`src/rtl/urisc_run_ctrl.sv`:
```
// Run controller: loads a program image, runs the core under a cycle budget, dumps memory back.
// Build option URISC_RUN_CTRL_DUMP_EN enables the memory dump phase after the run.
module urisc_run_ctrl #(
    parameter int unsigned CYC_W = 16
) (
    input  logic             clk,
    input  logic             reset,
    input  logic             start,
    input  logic             load_valid,
    input  logic [7:0]       load_data,
    output logic             load_ready,
    output logic             cpu_reset,
    input  logic             cpu_halt,
    input  logic [7:0]       cpu_addr,
    input  logic [7:0]       cpu_wdata,
    input  logic             cpu_we,
    output logic [7:0]       mem_addr,
    output logic [7:0]       mem_wdata,
    output logic             mem_we,
    input  logic [7:0]       mem_rdata,
    output logic             dump_valid,
    output logic [7:0]       dump_data,
    input  logic             dump_ready,
    output logic             busy,
    output logic             done,
    output logic             timeout,
    output logic [CYC_W-1:0] cycles
);

`ifdef URISC_RUN_CTRL_DUMP_EN
    typedef enum logic [2:0] {StIdle, StHdr, StLoad, StRun, StDump, StDone} state_t;
`else
    typedef enum logic [2:0] {StIdle, StHdr, StLoad, StRun, StDone} state_t;
`endif

    state_t           state_q, state_d;
    logic [8:0]       len_q, len_d;
    logic [8:0]       addr_q, addr_d;
    logic [8:0]       addr_inc;
    logic [CYC_W-1:0] cyc_q, cyc_d;
    logic             timeout_q, timeout_d;
    logic [CYC_W-1:0] cycles_q, cycles_d;

    assign addr_inc = addr_q + 9'd1;
    assign timeout  = timeout_q;
    assign cycles   = cycles_q;

`ifndef URISC_RUN_CTRL_DUMP_EN
    logic unused_dump;
    assign unused_dump = ^{dump_ready, mem_rdata};
`endif

    always_ff @(posedge clk) begin
        if (reset) begin
            state_q   <= StIdle;
            len_q     <= '0;
            addr_q    <= '0;
            cyc_q     <= '0;
            timeout_q <= 1'b0;
            cycles_q  <= '0;
        end else begin
            state_q   <= state_d;
            len_q     <= len_d;
            addr_q    <= addr_d;
            cyc_q     <= cyc_d;
            timeout_q <= timeout_d;
            cycles_q  <= cycles_d;
        end
    end

    always_comb begin
        state_d    = state_q;
        len_d      = len_q;
        addr_d     = addr_q;
        cyc_d      = cyc_q;
        timeout_d  = timeout_q;
        cycles_d   = cycles_q;
        load_ready = 1'b0;
        cpu_reset  = 1'b1;
        mem_addr   = addr_q[7:0];
        mem_wdata  = load_data;
        mem_we     = 1'b0;
        dump_valid = 1'b0;
        dump_data  = 8'h00;
        busy       = 1'b1;
        done       = 1'b0;

        unique case (state_q)
            StIdle: begin
                busy = 1'b0;
                if (start) begin
                    state_d   = StHdr;
                    timeout_d = 1'b0;
                end
            end
            StHdr: begin
                load_ready = 1'b1;
                if (load_valid) begin
                    // A zero header encodes a full 256-byte image.
                    len_d   = (load_data == 8'h00) ? 9'd256 : {1'b0, load_data};
                    addr_d  = '0;
                    state_d = StLoad;
                end
            end
            StLoad: begin
                load_ready = 1'b1;
                if (load_valid) begin
                    mem_we = 1'b1;
                    addr_d = addr_inc;
                    if (addr_inc == len_q) begin
                        addr_d  = '0;
                        cyc_d   = '0;
                        state_d = StRun;
                    end
                end
            end
            StRun: begin
                cpu_reset = 1'b0;
                mem_addr  = cpu_addr;
                mem_wdata = cpu_wdata;
                mem_we    = cpu_we;
                cyc_d     = cyc_q + 1'b1;
                // Halt takes priority over budget exhaustion in the same cycle.
                if (cpu_halt || (cyc_q == {CYC_W{1'b1}})) begin
                    timeout_d = !cpu_halt;
                    cycles_d  = cyc_q;
`ifdef URISC_RUN_CTRL_DUMP_EN
                    state_d   = StDump;
`else
                    state_d   = StDone;
`endif
                end
            end
`ifdef URISC_RUN_CTRL_DUMP_EN
            StDump: begin
                dump_valid = 1'b1;
                dump_data  = mem_rdata;
                if (dump_ready) begin
                    addr_d = addr_inc;
                    if (addr_inc == len_q) begin
                        state_d = StDone;
                    end
                end
            end
`endif
            StDone: begin
                done    = 1'b1;
                state_d = StIdle;
            end
            default: state_d = StIdle;
        endcase
    end

endmodule

```
`config.mk`:
```
export PLATFORM = ihp-sg13g2
export DESIGN_NAME = urisc_run_ctrl
export DESIGN_NICKNAME = d
export VERILOG_FILES = /design/src/rtl/urisc_run_ctrl.sv
export SDC_FILE = /design/constraint.sdc
export NUM_CORES = 1
export LEC_CHECK = 0
export ABC_AREA = 1
export BUFFER_PORTS_ARGS = -buffer_cell sg13g2_buf_2
export CAP_MARGIN = 20
export CORE_UTILIZATION = 49
export DETAILED_ROUTE_END_ITERATION = 10
export HOLD_SLACK_MARGIN = 0.02
export PLACE_DENSITY = 0.74
export SYNTH_ARGS = -nofsm -noshare
export SYNTH_HDL_FRONTEND = slang
export SYNTH_SLANG_ARGS = --single-unit
```
`constraint.sdc`:
```
create_clock -name clk -period 1.6 [get_ports clk]
set_input_delay 0.32 -clock clk [delete_from_list [all_inputs] [get_ports clk]]
set_output_delay 0.32 -clock clk [all_outputs]
set_load 0.1 [all_outputs]
```
==> results of run 1 <==
final cells by class:
type	count	area [um2]
Tie cell	63	457.2
Inverter	44	250.4
Clock buffer	14	166.9
Clock inverter	2	10.89
Fill cell	511	3095
Multi-Input combinational cell	259	2723
Timing Repair Buffer	159	1520
Sequential cell	54	2651
flip-flops by register name, indices dropped and copies added (netlist names):
| register | count |
|---|---|
| timeout | 1 |
| cycles | 16 |
| state_q | 3 |
| addr_q | 9 |
| cyc_q | 16 |
| len_q | 9 |
how the worst max path moves through the flow:
stage          startpoint          to  slack, ns  cells after the start
3_3_place_gp     cyc_q[1]   cycles[0]      -0.02                     13
2_1_floorplan  state_q[1]      mem_we      0.005                      5
3_5_place_dp     cyc_q[1]   cycles[4]      -0.12                     13
6_report         cyc_q[2]   cycles[4]      -0.09                     13
5_1_grt          cyc_q[1]  cycles[10]      -0.26                     13
4_1_cts          cyc_q[1]   cycles[4]       -0.1                     13
routing by layer:
layer	wire (um)	GRT usage, %	vias up	part of all wire (%)
Metal5	6	0	-	0.050
Metal4	397	0.2538	2	3.3
Metal3	4459	10.60	61	37
Metal2	7034	22.75	1321	59
Metal1	-	-	1631	-
cell usage after synthesis (all sizes together):
library cell and n:
a21oi 53, a22oi 6, and3 1, buf 25
dfrbpq 54, inv 44, mux2 6, nand2 43
nand2b 11, nand3 15, nand4 2, nor2 66
nor2b 1, nor3 24, nor4 2, o21ai 13
or2 1, tiehi 1, tielo 1, xnor2 13
xor2 2
report_power, final:
| group | total, uW | internal (uW) | switching (uW) |
|---|---|---|---|
| sequential | 2010 | 1960 | 49.0 |
| clock | 547 | 246 | 300 |
| combinational | 1250 | 353 | 896 |
| total | 3810 | 2560 | 1240 |
cells by family (layout without fill, tap and decap cells):
logic type	count (synthesis)	count (layout)	share of synthesized area, %
muxes	6	6	1.940
AOI/OAI and AO/OA	72	72	11.83
other	2	63	0.2587
and+or+nand+nor	166	166	25.80
DFF	54	54	47.14
xor gates and xnor gates	15	15	3.880
buffers and inverters	69	219	9.150
worst register-to-register path, delay by kind of cell (launching register included):
kind                   cells  stage delay [ns]
buffers and inverters      3             0.19
AND/OR/NAND/NOR           10             1.17
flip-flops                 1             0.20
timing repair:
action / in CTS / in global routing
setup endpoints to repair: 52 / 63
setup buffers: 30 / 14
gates resized for setup: 22 / 64
pin swaps: 6 / 24
through the flow:
| stage | hold slack [ns] | setup TNS [ns] |
|---|---|---|
| detailed placement | 0.2970 | -2.007 |
| global placement | 0.2940 | -0.3028 |
| floorplan | 0.2755 | 0 |
| global route | 0.2659 | -7.812 |
| CTS | 0.2618 | -1.403 |
| finish | 0.2716 | -1.626 |
==> flow_metrics.tcl, run 1 <==
set metrics [dict create \
    max-clock-path-buffers 2 \
    io_pins 86 \
    grt_antenna_before_repair 0 \
    critical_path.cell_chain "inv_2, nor3_2, nand4_1, nor3_2, nand4_1, nor3_2, nand3_1, nand2_1, nand2_2, inv_4, buf_2, nor2_1, nor3_1" \
    worst_setup_hold_path_clk_slew_ns 0.05 \
    peak_supply_drop_uv 7811 \
    tightestPinTransition_ns 0.2411 \
    depth_of_the_cts_h_tree 3 \
    groute.usage.overall_pct 8.036 \
    drv_fanout 0 \
    clock_sinks 54 \
    crit_family "simple AND/OR/NAND/NOR gates" \
    worstSetupStartpointType "flip-flop" \
    end_point_of_the_most_critical_hold_path "len_q[7]" \
    finalNonFillerCells 595 \
    yosysWarningCount 1 \
    critical_path.max_fanout 6 \
    grt.overflow.total 0 \
    globalplace.congestion 0.5258 \
    cp.required_ns 1.70 \
    initialDrtViolationCount 157 \
    drt-vias-per-instance 5.067 \
    cp_slowest_cell "dfrbpq_1" \
    clock_latency_ns 0.24 \
    placeableCoreArea_um2 10880 \
    firstDrtPassIters 4 \
    slew-limit-headroom_pct 90.39 \
    synth.yosys.seq_area_share_pct 47.14 \
    result_of_the_run "finished, violations left" \
    drcViolationCount 0 \
    chipHeight_um 142.0 \
    worst_hold_path.num_cells 3 \
    row_count 27 \
    critPathMostFrequentCell "nor3_2" \
    placement.io_buffers 67 \
    start_util_pct 51.60 \
    layout_commonest_cell "buf_1" \
    detailed_place.area_um2 6918 \
    tritoncts.num_buffers 9 \
    clockRootBuffer "buf_4" \
    final_hold_viol_count 0 \
    postRouteAntennaNets 0 \
    cp_num_buf_inv 3 \
    die_area_um2 20170 \
    category_of_the_most_critical_setup_path "flip-flop to flip-flop" \
    power_density_nw_per_um2 489.5 \
    post-synth-top-area-fraction_pct 47.14 \
    cp_data_arrival_time_ns 1.79 \
    slowest_delay_ns 0.20 \
    timing_max_transition_violations_final 0 \
    timing.fmax_mhz 592.7 \
    design.final.nets 629 \
    worstReg2RegStart "cyc_q[2]" \
    yosys_register_bits 54 \
    dpl_worst_slack_ns -0.1173 \
    critical_path.endpoint_type "flip-flop" \
    tritoncts "built" \
    largest_net_degree_at_the_start_of_global_routing 9 \
    diodes 0 \
    syn_area_per_cell_um2 14.61 \
    cellLeakagePower_uw 0.2415 \
    drive_above_1_share_pct 32.10 \
    failed_checks "setup timing" \
    reg2regPathDepth 13 \
    synth.area.top_cells "dfrbpq_1 47%, a21oi_1 8.6%, nor2_1 7.2%" \
    area_growth_pct 38.64 \
    well_tap_count 0 \
    rrSetupSlack_ns -0.09 \
    dieWidth_um 142.0 \
    global_route_wire_length_before_repair_um 18430 \
    fin_worst_skew_ns 0.01214 \
    aggregate_routed_wire_length_um 11900 \
    grt_setup_unrepaired "true" \
    synth.lib_cells_used.distinct 28 \
    holdCritStartpoint "load_data[7]" \
    min_period_ns 1.687 \
    hold_path.class "input port to flip-flop" \
    r2r-end "cycles[4]" \
    cts_hold_buf 0 \
    first_global_vias 2970 \
    vias 3015 \
    report.power.total_uw 3808 \
    setup_slack_ns -0.08718 \
    post-place-cells 541 \
    most_frequent_cells_in_the_layout "73 x buf_1, 69 x buf_2, 54 x tiehi, 51 x dfrbpq_1, 43 x nor2_1" \
    syn_inst 384 \
    cap_viol_max_count 0 \
    setup-violations-final 34 \
    synth_area_leader_cell "dfrbpq_1" \
    synth_area_um2 5612 \
    routed_wire_length_per_instance_um 20.00 \
    post_detail_place_hpwl_um 8748 \
    utilization_pct 71.54 \
    final.period_utilization_pct 105.4 \
    fin_area_um2 7780 \
]
Note: power is estimated with default switching activity, not from simulation.
==> run 2: changes to the inputs <==
--- a/config.mk
+++ b/config.mk
@@ -12,6 +12,7 @@
 export DETAILED_ROUTE_END_ITERATION = 10
 export HOLD_SLACK_MARGIN = 0.02
 export PLACE_DENSITY = 0.74
+export SKIP_LAST_GASP = 1
 export SYNTH_ARGS = -nofsm -noshare
 export SYNTH_HDL_FRONTEND = slang
 export SYNTH_SLANG_ARGS = --single-unit
==> flow_metrics.tcl, run 2 (synthesis results as in run 1) <==
set metrics [dict create \
    row_count 27 \
    critical_path.cell_chain "inv_2, nor3_2, nand4_1, nor3_2, nand4_1, nor3_2, nand3_1, nand2_1, nand2_2, inv_4, buf_2, nor2_1, nor3_1" \
    tightestPinTransition_ns 0.2393 \
    grt.overflow.total 0 \
    most_frequent_cells_in_the_layout "77 x buf_1, 64 x buf_2, 54 x tiehi, 51 x dfrbpq_1" \
    timing_max_transition_violations_final 0 \
    grt_antenna_before_repair 0 \
    clock_sinks 54 \
    tritoncts.num_buffers 9 \
    end_point_of_the_most_critical_hold_path "len_q[7]" \
    setup-violations-final 35 \
    vias 3037 \
    cp.required_ns 1.71 \
    slew-limit-headroom_pct 90.45 \
    clock_latency_ns 0.24 \
    detailed_place.area_um2 6918 \
    layout_commonest_cell "buf_1" \
    failed_checks "setup timing" \
    category_of_the_most_critical_setup_path "flip-flop to flip-flop" \
    global_route_wire_length_before_repair_um 18420 \
    r2r-end "cycles[3]" \
    firstDrtPassIters 4 \
    placement.io_buffers 67 \
    setup_slack_ns -0.09839 \
    start_util_pct 51.60 \
    aggregate_routed_wire_length_um 12050 \
    worstSetupStartpointType "flip-flop" \
    final_hold_viol_count 0 \
    worst_setup_hold_path_clk_slew_ns 0.05 \
    setup_tns_ns -1.662 \
    globalplace.congestion 0.5258 \
    hold_path.class "input port to flip-flop" \
    critical_path.max_fanout 6 \
    fin_area_um2 7782 \
    design.final.nets 628 \
    largest_net_degree_at_the_start_of_global_routing 9 \
    tritoncts "built" \
    reg2regPathDepth 13 \
    drive_above_1_share_pct 31.82 \
    dpl_worst_slack_ns -0.1173 \
    placeableCoreArea_um2 10880 \
    io_pins 86 \
    drcViolationCount 0 \
    worst_hold_path.num_cells 3 \
    cellLeakagePower_uw 0.2406 \
    chipHeight_um 142.0 \
    clockRootBuffer "buf_4" \
    cap_viol_max_count 0 \
    cts_hold_buf 0 \
    depth_of_the_cts_h_tree 3 \
    postRouteAntennaNets 0 \
    area_growth_pct 38.67 \
    first_global_vias 2956 \
    well_tap_count 0 \
    cp_slowest_cell "dfrbpq_1" \
    grt_setup_unrepaired "true" \
    timing.fmax_mhz 588.8 \
    worstReg2RegStart "cyc_q[2]" \
    power_density_nw_per_um2 489.8 \
    max-clock-path-buffers 2 \
    result_of_the_run "finished, violations left" \
    critical_path.endpoint_type "flip-flop" \
    die_area_um2 20170 \
    min_period_ns 1.698 \
    drt-vias-per-instance 5.113 \
    post_detail_place_hpwl_um 8748 \
    routed_wire_length_per_instance_um 20.29 \
    utilization_pct 71.55 \
    critPathMostFrequentCell "nor3_2" \
    fin_worst_skew_ns 0.01203 \
    drv_fanout 0 \
    groute.usage.overall_pct 8.026 \
    initialDrtViolationCount 177 \
    rrSetupSlack_ns -0.1 \
    diodes 0 \
    peak_supply_drop_uv 7811 \
    holdCritStartpoint "load_data[7]" \
    final.period_utilization_pct 106.1 \
    slowest_delay_ns 0.20 \
    cp_data_arrival_time_ns 1.81 \
    dieWidth_um 142.0 \
]
==> run 2: layout make-up <==
class,count,area (um2)
Timing Repair Buffer,158,1504
Sequential cell,54,2651
Clock buffer,14,166.9
Inverter,44,250.4
Multi-Input combinational cell,259,2742
Clock inverter,2,10.89
Fill cell,514,3094
Tie cell,63,457.2
==> run 2: worst max-delay path by stage <==
| stage | startpoint | end | slack, ns | depth (start not counted) |
|---|---|---|---|---|
| final | cyc_q[2] | cycles[3] | -0.1 | 13 |
| after global routing | cyc_q[1] | cycles[3] | -0.27 | 13 |
| after floorplan | state_q[1] | mem_we | 0.005 | 5 |
| after detailed placement | cyc_q[1] | cycles[4] | -0.12 | 13 |
| after global placement | cyc_q[1] | cycles[0] | -0.02 | 13 |
| after CTS | cyc_q[1] | cycles[4] | -0.1 | 13 |
==> run 2: metrics by stage <==
stage               power (uW)  hold slack (ns)  instances
floorplan                 2920           0.2755        445
global placement          3132           0.2940        541
detailed placement        3151           0.2970        541
CTS                       3720           0.2618        582
global route              3971           0.2659        594
finish                    3812           0.2716        594
==> run 2: timing repair <==
action	4_1_cts	5_1_grt
gates cloned	0	0
pin swaps	6	21
setup buffers	30	14
resized for setup	20	64
setup endpoints to repair	52	63
==> run 2: where the power goes <==
group / internal [uW] / total, uW / switching (uW)
Clock: 246 / 549 / 303
Combinational: 354 / 1250 / 896
Sequential: 1960 / 2010 / 49.2
Total: 2560 / 3810 / 1250
==> run 2: metal layers <==
layer	vias up	track usage, %	wire [um]
Metal2	1337	22.84	7097
Metal5	-	0	6
Metal1	1630	-	-
Metal4	2	0.09229	446
Metal3	68	10.62	4502
==> run 2: worst max-delay path: cells and delay by family, from the launching register on <==
family,cells,cell delay [ns]
buf+inv,3,0.19
simple gates,10,1.18
flops,1,0.20
==> run 3: changes to the inputs <==
--- a/config.mk
+++ b/config.mk
@@ -9,6 +9,7 @@
 export BUFFER_PORTS_ARGS = -buffer_cell sg13g2_buf_2
 export CAP_MARGIN = 20
 export CORE_UTILIZATION = 49
+export CTS_BUF_LIST = sg13g2_buf_16
 export DETAILED_ROUTE_END_ITERATION = 10
 export HOLD_SLACK_MARGIN = 0.02
 export PLACE_DENSITY = 0.74
==> flow_metrics.tcl, run 3 (synthesis results as in run 1) <==
set metrics [dict create \
    holdCritStartpoint "len_q[5]" \
    start_util_pct 51.60 \
    drt-vias-per-instance 5.044 \
    worstReg2RegStart "cyc_q[2]" \
    area_growth_pct 43.97 \
    slowest_delay_ns 0.20 \
    detailroute.wirelength.metal4_um 424 \
    first_global_vias 2962 \
    drive_above_1_share_pct 31.82 \
    clockRootBuffer "buf_16" \
    peak_supply_drop_uv 6537 \
    dieWidth_um 142.0 \
    cp_num_buf_inv 3 \
    setup-violations-final 43 \
    max-clock-path-buffers 2 \
    row_count 27 \
    routed_wire_length_per_instance_um 20.37 \
    global_route_wire_length_before_repair_um 18470 \
    die_area_um2 20170 \
    post_detail_place_hpwl_um 8748 \
    firstDrtPassIters 4 \
    drv_fanout 0 \
    clock_latency_ns 0.16 \
    timing.fmax_mhz 563.3 \
    critical_path.endpoint_type "flip-flop" \
    timing.critical_path.from "cyc_q[2]" \
    critical_path.max_fanout 8 \
    filler_cell_count 482 \
    fin_area_um2 8080 \
    postRouteAntennaNets 0 \
    placement.io_buffers 67 \
    grt.overflow.total 0 \
    vias 2996 \
    wl_metal2_um 7084 \
    final_hold_viol_count 0 \
    critPathMostFrequentCell "nor3_2" \
    chipHeight_um 142.0 \
    result_of_the_run "finished, violations left" \
    grt_antenna_before_repair 0 \
    tritoncts "built" \
    timing_max_transition_violations_final 0 \
    tightestPinTransition_ns 0.4194 \
    critical_path.cell_chain "inv_1, nor3_2, nand4_1, nor3_2, nand4_1, nor3_2, nand3_1, nand2_1, nand2_2, inv_4, buf_16, nor2_1, nor3_2" \
    design.final.nets 628 \
    largest_net_degree_at_the_start_of_global_routing 9 \
    worst_setup_hold_path_clk_slew_ns 0.02 \
    crit_family "simple AND/OR/NAND/NOR gates" \
    io_pins 86 \
    grt_setup_unrepaired "true" \
    cp_data_arrival_time_ns 1.81 \
    hold-worst-slack_ns 0.3034 \
    cellLeakagePower_uw 0.2327 \
    cts_hold_buf 0 \
    worstSetupStartpointType "flip-flop" \
    placeableCoreArea_um2 10880 \
    layout_commonest_cell "buf_1" \
    globalplace.congestion 0.5258 \
    slew-limit-headroom_pct 83.27 \
    groute.usage.overall_pct 8.061 \
    fin_worst_skew_ns 0.003504 \
    diodes 0 \
    min_period_ns 1.775 \
    metal3WireLength_um 4592 \
    cap_viol_max_count 0 \
    tritoncts.num_buffers 9 \
    well_tap_count 0 \
    setup_slack_ns -0.1752 \
    hold_path.class "flip-flop to flip-flop" \
    most_frequent_cells_in_the_layout "73 x buf_1, 66 x buf_2, 54 x tiehi, 51 x dfrbpq_1, 48 x inv_1" \
    category_of_the_most_critical_setup_path "flip-flop to flip-flop" \
    drcViolationCount 0 \
    failed_checks "setup timing" \
    depth_of_the_cts_h_tree 3 \
    cp_slowest_cell "nand4_1" \
    clock_sinks 54 \
    aggregate_routed_wire_length_um 12100 \
    final.period_utilization_pct 111.0 \
    cp.required_ns 1.63 \
    power_density_nw_per_um2 556.5 \
    initialDrtViolationCount 159 \
    detailed_place.area_um2 6918 \
]
==> run 3: cell type report <==
type | count | area [um2] | share of cell area, %
tie cells | 63 | 457.2 | 5.659
repair buffers | 158 | 1517 | 18.77
clock buffers | 9 | 408.2 | 5.053
flip-flops and latches | 54 | 2651 | 32.81
inverters | 44 | 248.6 | 3.077
multi-input cells | 259 | 2760 | 34.16
clock inverters | 7 | 38.10 | 0.4716
==> run 3: worst paths after layout <==
| check | cells after the start | slack (ns) | endpoint |
|---|---|---|---|
| setup reg to reg | 13 | -0.18 | cycles[12] |
| hold reg to reg | 2 | 0.30 | len_q[5] |
| setup / recovery | 13 | -0.18 | cycles[12] |
| hold / removal | 2 | 0.30 | len_q[5] |
==> run 3: timing repair <==
action | CTS | global route
resized for setup | 15 | 67
setup buffers | 30 | 14
pin swaps | 9 | 23
endpoints found under the setup margin | 43 | 54
==> run 3: tightest hold or removal path: stages, from the launching register on <==
cell	delay (ns)
dfrbpq_1	0.18
inv_1	0.04
a21oi_1	0.05
==> run 3: report_power, final <==
group	internal [uW]	switching [uW]	total [uW]
sequential	1980	47.7	2020
clock	831	391	1220
combinational	352	897	1250
==> run 3: per-stage QoR <==
stage | TNS, ns | power (uW) | instances | setup WS, ns | util [%]
final | -4.260 | 4496 | 594 | -0.1752 | 74.29
after global routing | -9.566 | 4665 | 594 | -0.3323 | 74.29
after detailed placement | -2.007 | 3151 | 541 | -0.1173 | 63.61
after floorplan | 0 | 2920 | 445 | 0.004631 | -
after global placement | -0.3028 | 3132 | 541 | -0.02327 | 63.61
after CTS | -1.490 | 4404 | 582 | -0.1013 | 69.97
==> run 3: layer usage <==
layer   share of wire, %  up-vias  GRT usage [%]
Metal5                 0        -              0
Metal3                38       68          10.74
Metal1                 -     1632              -
Metal4               3.5        0        0.06922
Metal2                59     1296          22.87
